<file path="config.mk">
export PLATFORM = asap7
export DESIGN_NAME = stereo_dsp_sequencer
export DESIGN_NICKNAME = d
export VERILOG_FILES = /design/src/rtl/stereo_dsp_sequencer.sv
export SDC_FILE = /design/constraint.sdc
export NUM_CORES = 1
export LEC_CHECK = 0
export BUFFER_PORTS_ARGS = -buffer_cell BUFx2_ASAP7_75t_R
export CAP_MARGIN = 10
export CORE_AREA = 1 1 10.8 10.1
export CORNER = TC
export CTS_BUF_LIST = BUFx16f_ASAP7_75t_R
export CTS_CLUSTER_SIZE = 16
export DETAILED_ROUTE_END_ITERATION = 16
export DIE_AREA = 0 0 11.8 11.1
export SLEW_MARGIN = 20
export SYNTH_ARGS = -nofsm -noshare
export SYNTH_HDL_FRONTEND = slang
export SYNTH_SLANG_ARGS = --single-unit
</file>
<file path="constraint.sdc">
# times in ps, capacitances in fF
create_clock -name Sclk -period 370 [get_ports Sclk]
set_clock_uncertainty 5 [all_clocks]
set_input_delay 0 -clock Sclk [delete_from_list [all_inputs] [get_ports Sclk]]
set_output_delay 0 -clock Sclk [all_outputs]
set_load 0.5 [all_outputs]
</file>
<file path="src/rtl/stereo_dsp_sequencer.sv">
// Stereo filter sequencer: clears sample memory, loads rj/coeff words,
// then paces per-sample writes and L/R ALU starts, with sleep and flush.
module stereo_dsp_sequencer #(
  parameter int RJ_COUNT    = 16,
  parameter int COEFF_COUNT = 512,
  parameter int DATA_DEPTH  = 256,
  parameter int ZERO_LIMIT  = 800
) (
  input  logic                           Sclk,
  input  logic                           uni_reset,
  input  logic                           word_valid,
  input  logic                           all_zero,
  input  logic                           flush,
  input  logic                           alu_finish_L,
  input  logic                           alu_finish_R,
  output logic                           rj_we,
  output logic [$clog2(RJ_COUNT)-1:0]    rj_addr,
  output logic                           coeff_we,
  output logic [$clog2(COEFF_COUNT)-1:0] coeff_addr,
  output logic                           data_we,
  output logic                           data_clear,
  output logic [$clog2(DATA_DEPTH)-1:0]  data_addr,
  output logic                           alu_start,
  output logic                           sleep_flag,
  output logic                           overrun,
  output logic [2:0]                     state_dbg
);

  localparam int RAW = $clog2(RJ_COUNT);
  localparam int CAW = $clog2(COEFF_COUNT);
  localparam int DAW = $clog2(DATA_DEPTH);
  localparam int ZW  = $clog2(ZERO_LIMIT + 1);

  localparam logic [RAW-1:0] RLAST = RAW'(RJ_COUNT - 1);
  localparam logic [CAW-1:0] CLAST = CAW'(COEFF_COUNT - 1);
  localparam logic [DAW-1:0] DLAST = DAW'(DATA_DEPTH - 1);
  localparam logic [ZW-1:0]  ZMAX  = ZW'(ZERO_LIMIT);

  typedef enum logic [2:0] {
    INIT       = 3'd0,
    LOAD_RJ    = 3'd1,
    LOAD_COEFF = 3'd2,
    WORK       = 3'd3,
    SLEEP      = 3'd4,
    CLEAR      = 3'd5
  } state_t;

  state_t         state, state_n;
  logic           data_we_n, data_clear_n;
  logic [DAW-1:0] data_addr_n;
  logic           rj_we_n, coeff_we_n;
  logic [RAW-1:0] rj_addr_n;
  logic [CAW-1:0] coeff_addr_n;
  logic           alu_start_n, sleep_flag_n, overrun_n;

  // start_pend: word written, start goes out next cycle
  logic           start_pend, start_pend_n;
  logic           alu_busy, alu_busy_n;
  logic           seen_l, seen_l_n;
  logic           seen_r, seen_r_n;
  logic [ZW-1:0]  zcnt, zcnt_n;
  // sarm: two-stage delay so SLEEP follows the limit word's start
  logic [1:0]     sarm, sarm_n;
  // flush_req: flush pulse held until the ALUs go idle
  logic           flush_req, flush_req_n;

  logic           busy_any;
  logic           done_l, done_r;
  logic           take, go_clear;

  assign busy_any  = alu_busy | start_pend;
  assign done_l    = seen_l | alu_finish_L;
  assign done_r    = seen_r | alu_finish_R;
  assign state_dbg = state;

  // State register and all registered outputs
  always_ff @(posedge Sclk) begin
    if (uni_reset) begin
      state      <= INIT;
      data_we    <= 1'b0;
      data_clear <= 1'b0;
      data_addr  <= '0;
      rj_we      <= 1'b0;
      rj_addr    <= '0;
      coeff_we   <= 1'b0;
      coeff_addr <= '0;
      alu_start  <= 1'b0;
      sleep_flag <= 1'b0;
      overrun    <= 1'b0;
      start_pend <= 1'b0;
      alu_busy   <= 1'b0;
      seen_l     <= 1'b0;
      seen_r     <= 1'b0;
      zcnt       <= '0;
      sarm       <= '0;
      flush_req  <= 1'b0;
    end else begin
      state      <= state_n;
      data_we    <= data_we_n;
      data_clear <= data_clear_n;
      data_addr  <= data_addr_n;
      rj_we      <= rj_we_n;
      rj_addr    <= rj_addr_n;
      coeff_we   <= coeff_we_n;
      coeff_addr <= coeff_addr_n;
      alu_start  <= alu_start_n;
      sleep_flag <= sleep_flag_n;
      overrun    <= overrun_n;
      start_pend <= start_pend_n;
      alu_busy   <= alu_busy_n;
      seen_l     <= seen_l_n;
      seen_r     <= seen_r_n;
      zcnt       <= zcnt_n;
      sarm       <= sarm_n;
      flush_req  <= flush_req_n;
    end
  end

  // Next-state, strobes and address stepping
  always_comb begin
    state_n      = state;
    data_we_n    = 1'b0;
    data_clear_n = 1'b0;
    // addresses advance the cycle after their write strobe
    data_addr_n  = data_addr + DAW'(data_we);
    rj_we_n      = 1'b0;
    rj_addr_n    = rj_addr + RAW'(rj_we);
    coeff_we_n   = 1'b0;
    coeff_addr_n = coeff_addr + CAW'(coeff_we);
    alu_start_n  = start_pend;
    start_pend_n = 1'b0;
    overrun_n    = overrun;
    zcnt_n       = zcnt;
    sarm_n       = {sarm[0], 1'b0};
    flush_req_n  = flush_req;
    alu_busy_n   = alu_busy;
    seen_l_n     = seen_l;
    seen_r_n     = seen_r;
    take         = 1'b0;
    go_clear     = 1'b0;

    if (alu_busy) begin
      if (done_l && done_r) begin
        alu_busy_n = 1'b0;
        seen_l_n   = 1'b0;
        seen_r_n   = 1'b0;
      end else begin
        seen_l_n = done_l;
        seen_r_n = done_r;
      end
    end
    if (start_pend) alu_busy_n = 1'b1;

    case (state)
      INIT: begin
        if (data_we && data_addr == DLAST) begin
          state_n = LOAD_RJ;
        end else begin
          data_we_n    = 1'b1;
          data_clear_n = 1'b1;
        end
      end
      LOAD_RJ: begin
        if (word_valid) begin
          rj_we_n = 1'b1;
          if (rj_addr_n == RLAST) state_n = LOAD_COEFF;
        end
      end
      LOAD_COEFF: begin
        if (word_valid) begin
          coeff_we_n = 1'b1;
          if (coeff_addr_n == CLAST) state_n = WORK;
        end
      end
      WORK: begin
        if (flush || flush_req) begin
          if (busy_any) flush_req_n = 1'b1;
          else go_clear = 1'b1;
        end else begin
          if (word_valid) begin
            take = 1'b1;
            if (all_zero) begin
              if (zcnt != ZMAX) begin
                zcnt_n = zcnt + 1'b1;
                if (zcnt == ZMAX - 1'b1) sarm_n[0] = 1'b1;
              end
            end else begin
              zcnt_n = '0;
            end
          end
          if (sarm[1]) state_n = SLEEP;
        end
      end
      SLEEP: begin
        if (flush || flush_req) begin
          if (busy_any) flush_req_n = 1'b1;
          else go_clear = 1'b1;
        end else if (word_valid && !all_zero) begin
          take    = 1'b1;
          zcnt_n  = '0;
          state_n = WORK;
        end
      end
      CLEAR: begin
        if (data_we && data_addr == DLAST) begin
          zcnt_n      = '0;
          flush_req_n = 1'b0;
          if (!flush) state_n = WORK;
        end else begin
          data_we_n    = 1'b1;
          data_clear_n = 1'b1;
        end
      end
      default: state_n = INIT;
    endcase

    if (take) begin
      data_we_n = 1'b1;
      if (busy_any) overrun_n = 1'b1;
      else start_pend_n = 1'b1;
    end

    if (go_clear) begin
      state_n     = CLEAR;
      data_addr_n = '0;
      flush_req_n = 1'b0;
      sarm_n      = '0;
      zcnt_n      = '0;
    end

    sleep_flag_n = (state_n == SLEEP);
  end

endmodule

</file>
Word-level counts from Yosys, hierarchy flattened

Index checks and enable logic that the tools add are counted.
W data, S select, Z words.

Bits in writable memories: 0
Bits in registers: 48
Memory bits (read-only): 0
Logic and storage cells: 112
Bits in latches: 0
Memories: 0

Muxes and demuxes: 42
Divide/modulo/power cells: 0
Shift operators: 0
Eq/ne operators: 19
Reduce and logical (&&, ||, !) cells: 18
$mul: 0
Add/subtract/negate cells: 4
Bitwise gates (word level): 10
Order comparisons: 0

Operators by type and width:

| cell                    | count |
|---|---|
| $mux W10                | 7 |
| $mux W3                 | 12 |
| $pmux W10 S3            | 1 |
| $mux W1                 | 19 |
| $pmux W3 S6             | 1 |
| $reduce_or A2 Y1        | 6 |
| $add A10 B1 Y10 const B | 1 |
| $eq A10 B10 Y1 const B  | 1 |
| $ne A10 B10 Y1 const B  | 1 |
| $ne A2 B2 Y1 const B    | 5 |
| $add A9 B1 Y9           | 1 |
| $eq A3 B3 Y1 const B    | 3 |
| $eq A9 B9 Y1 const B    | 1 |
| $add A8 B1 Y8           | 1 |
| $eq A8 B8 Y1 const B    | 1 |
| $not A1 Y1              | 7 |
| $reduce_and A7 Y1       | 1 |
| $reduce_or A7 Y1        | 1 |
| $eq A3 B2 Y1 const B    | 2 |
| $add A4 B1 Y4           | 1 |
| $eq A4 B4 Y1 const B    | 1 |
| $ne A2 B1 Y1 const B    | 2 |
| $pmux W1 S2             | 2 |
| $reduce_and A4 Y1       | 1 |
| 10 further kinds        | 14 |

Longest topological paths before layout

Gate-level depths: netlist (run 1).

Depth after elaboration: 7
Gate-level depth with buffers: 7
Depth with buffers taken out: 5

Worst setup path before layout (run 1)

Ideal clock, no wire load.

Path type: flip-flop to flip-flop
From: reg data_we
To: reg zcnt[5]
Arrival: 312.5 ps
Stages on the path, launching flop included: 7
Path slack: 46.1 ps
Data required time: 358.6 ps
Period minus slack after synthesis: 323.9 ps
Library setup time: 6.4 ps
Cell sequence: DFFHQNx1 OR5x1 OR4x1 OR5x1 BUFx3 AO221x1 AO32x1

Word-level cells in the longest chain between the ends: 3

Ends and longest elaborated chain:

| what                               | line | RTL |
|---|---|---|
| start, declared                    | 20   | `output logic data_we,` |
| start signal, assigned             | 99   | `data_we <= data_we_n;` |
| $logic_and A1 B1 Y1                | 205  | `if (data_we && data_addr == DLAST) begin` |
| $ne A2 B2 Y1 (no source line)      | --   |  |
| $reduce_and A7 Y1 (no source line) | --   |  |
| end signal, assigned               | 113  | `zcnt <= zcnt_n;` |
| end, declared                      | 61   | `logic [ZW-1:0] zcnt, zcnt_n;` |

No other way between the ends.
A chain may end at the register's enable or synchronous reset.

Worst setup path in the final report (run 1)

From: reg data_we
To: reg zcnt[1]

Same word-level chain as after synthesis.

==> flow_summary.ini, run 1 <==
[outcome]
status = complete, no violations

[clocking]
cts_sinks = 48
post-cts-setup-buffers = 0
clockRootBuffer = BUFx16f
clockBufferDepth = 2
cts_resized = 0
clk-insertion-delay-late_ps = 41
htreeDepth = 2
cts_buffers = 5
cts_tree = done
postCtsHoldBufs = 7
cts.clk_slew.worst_paths_ps = 11

[timing]
worst_pin_slew_ps = 143
post-route-period-util = 0.892
rsz0062_at_grt = no
relSlewSlack = 0.552
finalSetupTns_ps = 0
fmax_ghz = 3.03
setup_ws_ps = 39.9
fin_crit_ps = 330
finalHoldViolations = 0
drv_slew = 0
setup_viol = 0

[power_and_ir_drop]
p_leak_nw = 40.2
p_total_uw = 323
powerDensity_nw_per_um2 = 7710
ir_drop_mv = 2.44

[worst_setup_path]
path_class = reg -> reg
critPathCaptureType = flop
critPathArrivalTime_ps = 361
start_kind = flop
crit_required_ps = 400
cp_max_fo = 10

[synthesis]
netlist_instances = 286
avgSynthCellArea_um2 = 0.124
yosysSeqAreaShare = 0.396
syn-cell-area_um2 = 35.4
ys_types = 27
synth_nets = 293
ys.warnings.count = 1
ys_ff_latch = 48

[routing]
drcViolationCount = 0
first_pass_iters = 4
ant_nets = 0
routed_wl_um = 685
wl_per_cell_um = 1.72
vias_per_cell = 6.67
drt_iter0_drc = 114
vias = 2655

[final_layout]
area_delta_synth_final_pct = 18.5
n_antenna_cell = 0
utilization = 0.481
layout_commonest_cell = INVx1
stdcell_area_um2 = 41.9
nets = 338
layout-drive-gt1-share = 0.283
mostFrequentLayoutCells = INVx1, DFFHQNx1, BUFx2, AND3x1, OR3x1

[placement]
gp_congestion = 0.550
placed_area_um2 = 39.7
place_ws_ps = 43.1
port_buffers = 37
hpwl_um = 494

[global_route]
grt_max_degree = 22
grt_pass1_wl_um = 1120
grt_usage = 0.0651
grt_pass1_vias = 2457
grt_overflow = 0

[floorplan]
die_h_um = 11.1
die_w_um = 11.8
die_area_um2 = 131
initial_core_util = 0.406
placementRows = 33
core_um2 = 87.1
ios = 38

[min_path]
hold_class = in -> reg

[job]
drv_cap = 0
-- metrics by stage --
stage / hold slack (ps) / instances
CTS: 8.20 / 398
detailed placement: 23.9 / 383
global placement: 23.7 / 383
floorplan: -2.23 / 286
finish: 8.45 / 398
global route: 9.68 / 398
-- power by group --
group	switching (mW)	internal, mW
Clock	0.0577	0.0951
Combinational	0.00727	0.00581
Sequential	0.000876	0.156
-- kinds of logic after synthesis --
kind of cell              share of synthesized area
buffers and inverters                        0.0927
xor gates and xnor gates                     0.0408
and+or+nand+nor                               0.286
AOI/OAI and AO/OA                             0.185
DFF                                           0.396
-- final cells by class --
class                      instances  area [um2]
timing repair buffer              51        3.82
clock inverter                     3       0.146
fill                             451        45.2
inverter                          53        2.32
sequential                        48        14.0
multi-input combinational        172        18.1
tap                               66        1.92
clock buffer                       5        1.60
-- critical path, cell delays in order (launching register included) --
cell and delay, ps:
DFFHQNx1 61, OR5x1 56, OR4x1 52, OR5x1 78
AO221x1 41, AO32x1 32
-- registers in the layout, summed over array words and instances, names as in the netlist, 2 cells and up --
register,count
data_addr,8
sarm,2
coeff_addr,9
rj_addr,4
state_dbg,3
zcnt,10
-- final timing paths --
check | cells after the start | endpoint | startpoint | slack [ps]
worst max register to register | 5 | zcnt[1] | data_we | 40
worst min register to register | 2 | sarm[1] | sarm[0] | 51
worst max-delay path | 5 | zcnt[1] | data_we | 40
worst min-delay path | 4 | alu_busy | uni_reset | 8
-- per-layer routing --
| layer | part of all wire | vias up | wire (um) | GRT usage |
|---|---|---|---|---|
| M6 | 0 | 0 | 0 | 0 |
| M2 | 0.42 | 1403 | 291 | 0.158 |
| M3 | 0.47 | 122 | 319 | 0.121 |
| M1 | - | 1100 | - | - |
| M4 | 0.079 | 30 | 54 | 0.0190 |
| M5 | 0.029 | 0 | 20 | 0.0200 |
| M7 | 0 | - | 0 | 0 |
-- synthesized netlist by cell type --
library cell	n	share of area
OR5x1	6	0.020
BUFx2	12	0.025
INVx1	53	0.066
XOR2x2	2	0.0091
OR2x2	7	0.017
NOR3x1	1	0.0045
AOI211x1	2	0.0099
OR4x1	6	0.017
NOR2x1	11	0.027
AO22x1	3	0.011
AO221x1	9	0.037
AND4x1	8	0.023
AOI21x1	1	0.0033
XNOR2x2	7	0.032
BUFx3	1	0.0025
OA21x2	8	0.023
OA31x2	1	0.0062
AO32x1	13	0.043
OR3x1	15	0.037
AND3x1	29	0.072
AO21x1	9	0.022
OAI21x1	7	0.023
DFFHQNx1	48	0.40
AND5x1	7	0.023
AND2x2	10	0.025
OA211x2	2	0.0066
NAND2x1	8	0.020
(Power assumes the default switching activity.)
==> run 2: changes to the inputs <==
--- a/config.mk
+++ b/config.mk
@@ -7,12 +7,16 @@
 export LEC_CHECK = 0
 export BUFFER_PORTS_ARGS = -buffer_cell BUFx2_ASAP7_75t_R
 export CAP_MARGIN = 10
+export CELL_PAD_IN_SITES_DETAIL_PLACEMENT = 0
+export CELL_PAD_IN_SITES_GLOBAL_PLACEMENT = 1
 export CORE_AREA = 1 1 10.8 10.1
 export CORNER = TC
 export CTS_BUF_LIST = BUFx16f_ASAP7_75t_R
 export CTS_CLUSTER_SIZE = 16
 export DETAILED_ROUTE_END_ITERATION = 16
 export DIE_AREA = 0 0 11.8 11.1
+export PLACE_DENSITY_LB_ADDON = 0.1
+export REMOVE_ABC_BUFFERS = 1
 export SLEW_MARGIN = 20
 export SYNTH_ARGS = -nofsm -noshare
 export SYNTH_HDL_FRONTEND = slang
==> flow_summary.ini, run 2 (synthesis gave the netlist of run 1 again) <==
[timing]
relSlewSlack = 0.606
setup_viol = 0
rsz0062_at_grt = no
post-route-period-util = 0.899
finalSetupTns_ps = 0
finalHoldViolations = 0
fmax_ghz = 3.00
drv_slew = 0
worst_pin_slew_ps = 126
fin_crit_ps = 333

[placement]
hpwl_um = 497
place_inst = 383
port_buffers = 37
placed_area_um2 = 39.7
gp_congestion = 0.534

[final_layout]
n_antenna_cell = 0
nFillCells = 467
mostFrequentLayoutCells = INVx1, DFFHQNx1, BUFx2, AND3x1, OR3x1
largest_register_ffs = 10
layout_commonest_cell = INVx1
stdcell_area_um2 = 41.9
nets = 339
reg_top3 = zcnt: 10 flops, coeff_addr: 9 flops, data_addr: 8 flops
layout-drive-gt1-share = 0.287
finalNonFillerCells = 397
largest-register = zcnt
area_delta_synth_final_pct = 18.5

[routing]
drcViolationCount = 0
vias_per_cell = 6.79
drt_iter0_drc = 111
vias = 2697
routed_wl_um = 687
ant_nets = 0
first_pass_iters = 4
wl_per_cell_um = 1.73

[worst_setup_path]
cpPeakStageDelay_ps = 78
path_class = reg -> reg
start_kind = flop
crit_required_ps = 401
worstPathCellList = OR5x1 -> OR4x1 -> OR5x1 -> AO221x1 -> AO32x1
cpMostUsedCell = OR5x1
slowest_stage = OR5x1
critPathCaptureType = flop
cp_max_fo = 10
critPathArrivalTime_ps = 363

[min_path]
hold_class = in -> reg

[power_and_ir_drop]
p_leak_nw = 40.3
ir_drop_mv = 3.91
powerDensity_nw_per_um2 = 7660

[clocking]
clk-insertion-delay-late_ps = 42
clockBufferDepth = 2
cts_tree = done
cts_sinks = 48
cts_buffers = 5
cts.clk_slew.worst_paths_ps = 13
htreeDepth = 2
cts_resized = 0
clockRootBuffer = BUFx16f
post-cts-setup-buffers = 0

[floorplan]
die_w_um = 11.8
die_h_um = 11.1
placementRows = 33
initial_core_util = 0.406
core_um2 = 87.1
ios = 38
die_area_um2 = 131

[global_route]
grt_overflow = 0
grt_pass1_wl_um = 1120
grt_max_degree = 19
grt_pass1_vias = 2472
grt_usage = 0.0653

[outcome]
status = complete, no violations

[job]
drv_cap = 0
==> run 2: power breakdown <==
| part | internal, mW | leakage (nW) | switching [mW] |
|---|---|---|---|
| Sequential | 0.156 | 10.5 | 0.000866 |
| Clock | 0.0945 | 2.63 | 0.0567 |
| Combinational | 0.00581 | 27.1 | 0.00725 |
==> run 2: routing by layer <==
metal	track usage	wire length, um	up-vias
M5	0.0146	18	0
M3	0.111	299	163
M2	0.170	301	1411
M6	0	0	0
M7	0	0	-
M4	0.0252	68	23
M1	-	-	1100
==> run 2: what timing repair did <==
action	CTS	global route
setup endpoints to repair	0	0
hold buffers	8	0
hold endpoints to repair	9	0
==> run 2: through the flow <==
| step | total power, mW | utilization | hold WS, ps | setup WS (ps) |
|---|---|---|---|---|
| 3_5_place_dp | 0.173 | 0.455 | 23.1 | 41.7 |
| 4_1_cts | 0.324 | 0.481 | 4.32 | 39.2 |
| 3_3_place_gp | 0.173 | 0.455 | 22.5 | 45.0 |
| 2_1_floorplan | 0.168 | - | -7.79 | 45.2 |
| 6_report | 0.321 | 0.481 | 4.58 | 37.2 |
| 5_1_grt | 0.328 | 0.481 | 6.93 | 28.6 |
==> run 2: path summary, 6_finish.rpt <==
check	startpoint	to	slack [ps]	cells past startpoint
hold / removal	uni_reset	alu_busy	5	4
setup / recovery	data_we	zcnt[1]	37	5
setup reg to reg	data_we	zcnt[1]	37	5
hold reg to reg	sarm[0]	sarm[1]	51	2
==> run 2: cell type report <==
cell class | instances | area (um2) | share of cell area
multi-input cells | 172 | 18.1 | 0.432
repair buffers | 52 | 3.89 | 0.0929
inverters | 53 | 2.32 | 0.0553
flip-flops and latches | 48 | 14.0 | 0.334
clock inverters | 1 | 0.0729 | 0.00174
clock buffers | 5 | 1.60 | 0.0383
well taps | 66 | 1.92 | 0.0459
==> run 2: worst max-delay path: cells and delay by family, from the launching register on <==
kind            cells  cell delay [ps]
flops               1               61
compound gates      2               74
simple gates        3              185
==> run 3: changes to the inputs <==
--- a/config.mk
+++ b/config.mk
@@ -9,12 +9,12 @@
 export CAP_MARGIN = 10
 export CELL_PAD_IN_SITES_DETAIL_PLACEMENT = 0
 export CELL_PAD_IN_SITES_GLOBAL_PLACEMENT = 1
-export CORE_AREA = 1 1 10.8 10.1
+export CORE_AREA = 1 1 10.9 10.2
 export CORNER = TC
 export CTS_BUF_LIST = BUFx16f_ASAP7_75t_R
 export CTS_CLUSTER_SIZE = 16
 export DETAILED_ROUTE_END_ITERATION = 16
-export DIE_AREA = 0 0 11.8 11.1
+export DIE_AREA = 0 0 11.9 11.2
 export PLACE_DENSITY_LB_ADDON = 0.1
 export REMOVE_ABC_BUFFERS = 1
 export SLEW_MARGIN = 20
==> constraint.sdc (replaced) <==
# times in ps, capacitances in fF
create_clock -name Sclk -period 270 [get_ports Sclk]
set_clock_uncertainty 5 [all_clocks]
set_input_delay 0 -clock Sclk [delete_from_list [all_inputs] [get_ports Sclk]]
set_output_delay 0 -clock Sclk [all_outputs]
set_load 1 [all_outputs]
==> flow_summary.ini, run 3 (synthesis gave the netlist of run 1 again) <==
[outcome]
status = finished with violations
violations = setup timing

[worst_setup_path]
path_class = reg -> reg
cpPeakStageDelay_ps = 59
r2r-start = data_addr[0]
path_buf_inv = 0
cp_top_family = simple AND/OR/NAND/NOR gates
critPathCaptureType = flop
start_kind = flop
cp_max_fo = 5
worstPathCellList = OR5x1 -> OR4x1 -> OR5x2 -> AO221x1 -> AO32x1
startpoint = data_addr[0]
critPathArrivalTime_ps = 313
crit_required_ps = 300
slowest_stage = OR5x2

[power_and_ir_drop]
clkPwrFrac = 0.502
switching_share = 0.200
powerDensity_nw_per_um2 = 10300
power.internal_uw = 379
p_total_uw = 474
ir_drop_mv = 4.19
power_frac_comb = 0.045
p_sw_uw = 94.8
seqPwrFrac = 0.453
p_leak_nw = 48.7

[global_route]
use_m4 = 0.0227
use_m3 = 0.126
grt_pass1_vias = 2630
grt_max_degree = 19
grt_usage = 0.0714
grt_pass1_wl_um = 1230
grt_overflow = 0
m2_usage = 0.181
busiest_layer = M2

[placement]
port_buffers = 37
gp_congestion = 0.529
hpwl_um = 547
place_ws_ps = -38.3

[floorplan]
core_um2 = 87.6
placementRows = 33
initial_core_util = 0.404
ios = 38
die_w_um = 11.9
die_h_um = 11.2
die_area_um2 = 133

[timing]
fmax_ghz = 3.54
worst_pin_slew_ps = 130
relSlewSlack = 0.593
finalHoldViolations = 0
fin_crit_ps = 282
rsz0062_at_grt = yes
setup_ws_ps = -12.4
drv_slew = 0
finalSetupTns_ps = -86.3
post-route-period-util = 1.05
whs_ps = 5.63
setup_viol = 9

[job]
drv_cap = 0

[routing]
routed_wl_um = 754
drcViolationCount = 0
ant_nets = 0
vias_per_cell = 6.59
vias = 2886
first_pass_iters = 3
wl_per_cell_um = 1.72
drt_iter0_drc = 57

[clocking]
clk-insertion-delay-late_ps = 41
clockRootBuffer = BUFx16f
clockBufferDepth = 2
cts_buffers = 5
htreeDepth = 2
cts_sinks = 48
cts_tree = done
cts.clk_slew.worst_paths_ps = 12

[final_layout]
layout-drive-gt1-share = 0.363
nets = 378
largest-register = zcnt
area_delta_synth_final_pct = 29.6
layout_commonest_cell = INVx1
utilization = 0.524
reg_top3 = zcnt: 10 flops, coeff_addr: 9 flops, data_addr: 8 flops
largest_register_ffs = 10
mostFrequentLayoutCells = INVx1, DFFHQNx1, BUFx3, BUFx2, AND3x1
n_antenna_cell = 0

[min_path]
hold_class = in -> reg
hold_start = uni_reset
==> run 3: power by group through the flow <==
stage	Sequential, mW	Clock (mW)	Combinational (mW)
after global routing	0.214	0.247	0.0227
after CTS	0.215	0.240	0.0213
after detailed placement	0.220	0	0.0195
final	0.215	0.238	0.0213
after floorplan	0.220	0	0.00997
after global placement	0.220	0	0.0196
==> run 3: repair_timing <==
item                                   CTS  global route
endpoints found under the hold margin    9             0
hold buffers                             7             0
resized for setup                        1             1
setup endpoints to repair               12            11
pin swaps                               13             2
gates cloned                             1             0
setup buffers                            2             0
==> run 3: metal layers <==
metal / routed length [um] / part of all wire
M2: 350 / 0.46
M3: 331 / 0.44
M4: 55 / 0.073
M5: 17 / 0.023
M6: 0 / 0
M7: 0 / 0
==> run 3: worst paths after layout <==
check                   to  slack (ps)  cells after the start
hold reg to reg    sarm[1]          51                      2
setup reg to reg   zcnt[6]         -12                      5
hold / removal    alu_busy           6                      4
setup / recovery   zcnt[6]         -12                      5
==> run 3: final cells by class <==
cell class              count  area [um2]
clock buffers               6        1.92
clock inverters             2       0.102
fillers                   478        41.7
inverters                  53        2.32
multi-input cells         173        18.3
flip-flops and latches     48        14.0
well taps                  66        1.92
repair buffers             90        7.29
==> run 3: per-stage QoR <==
step                instances  area [um2]
finish                    438        45.9
global route              438        45.9
CTS                       438        45.8
detailed placement        420        43.0
global placement          420        43.0
floorplan                 273        34.4
==> run 3: worst min-delay path, stage by stage <==
cell    delay [ps]
BUFx2           13
BUFx2           22
NOR2x1          10
AO21x1          19
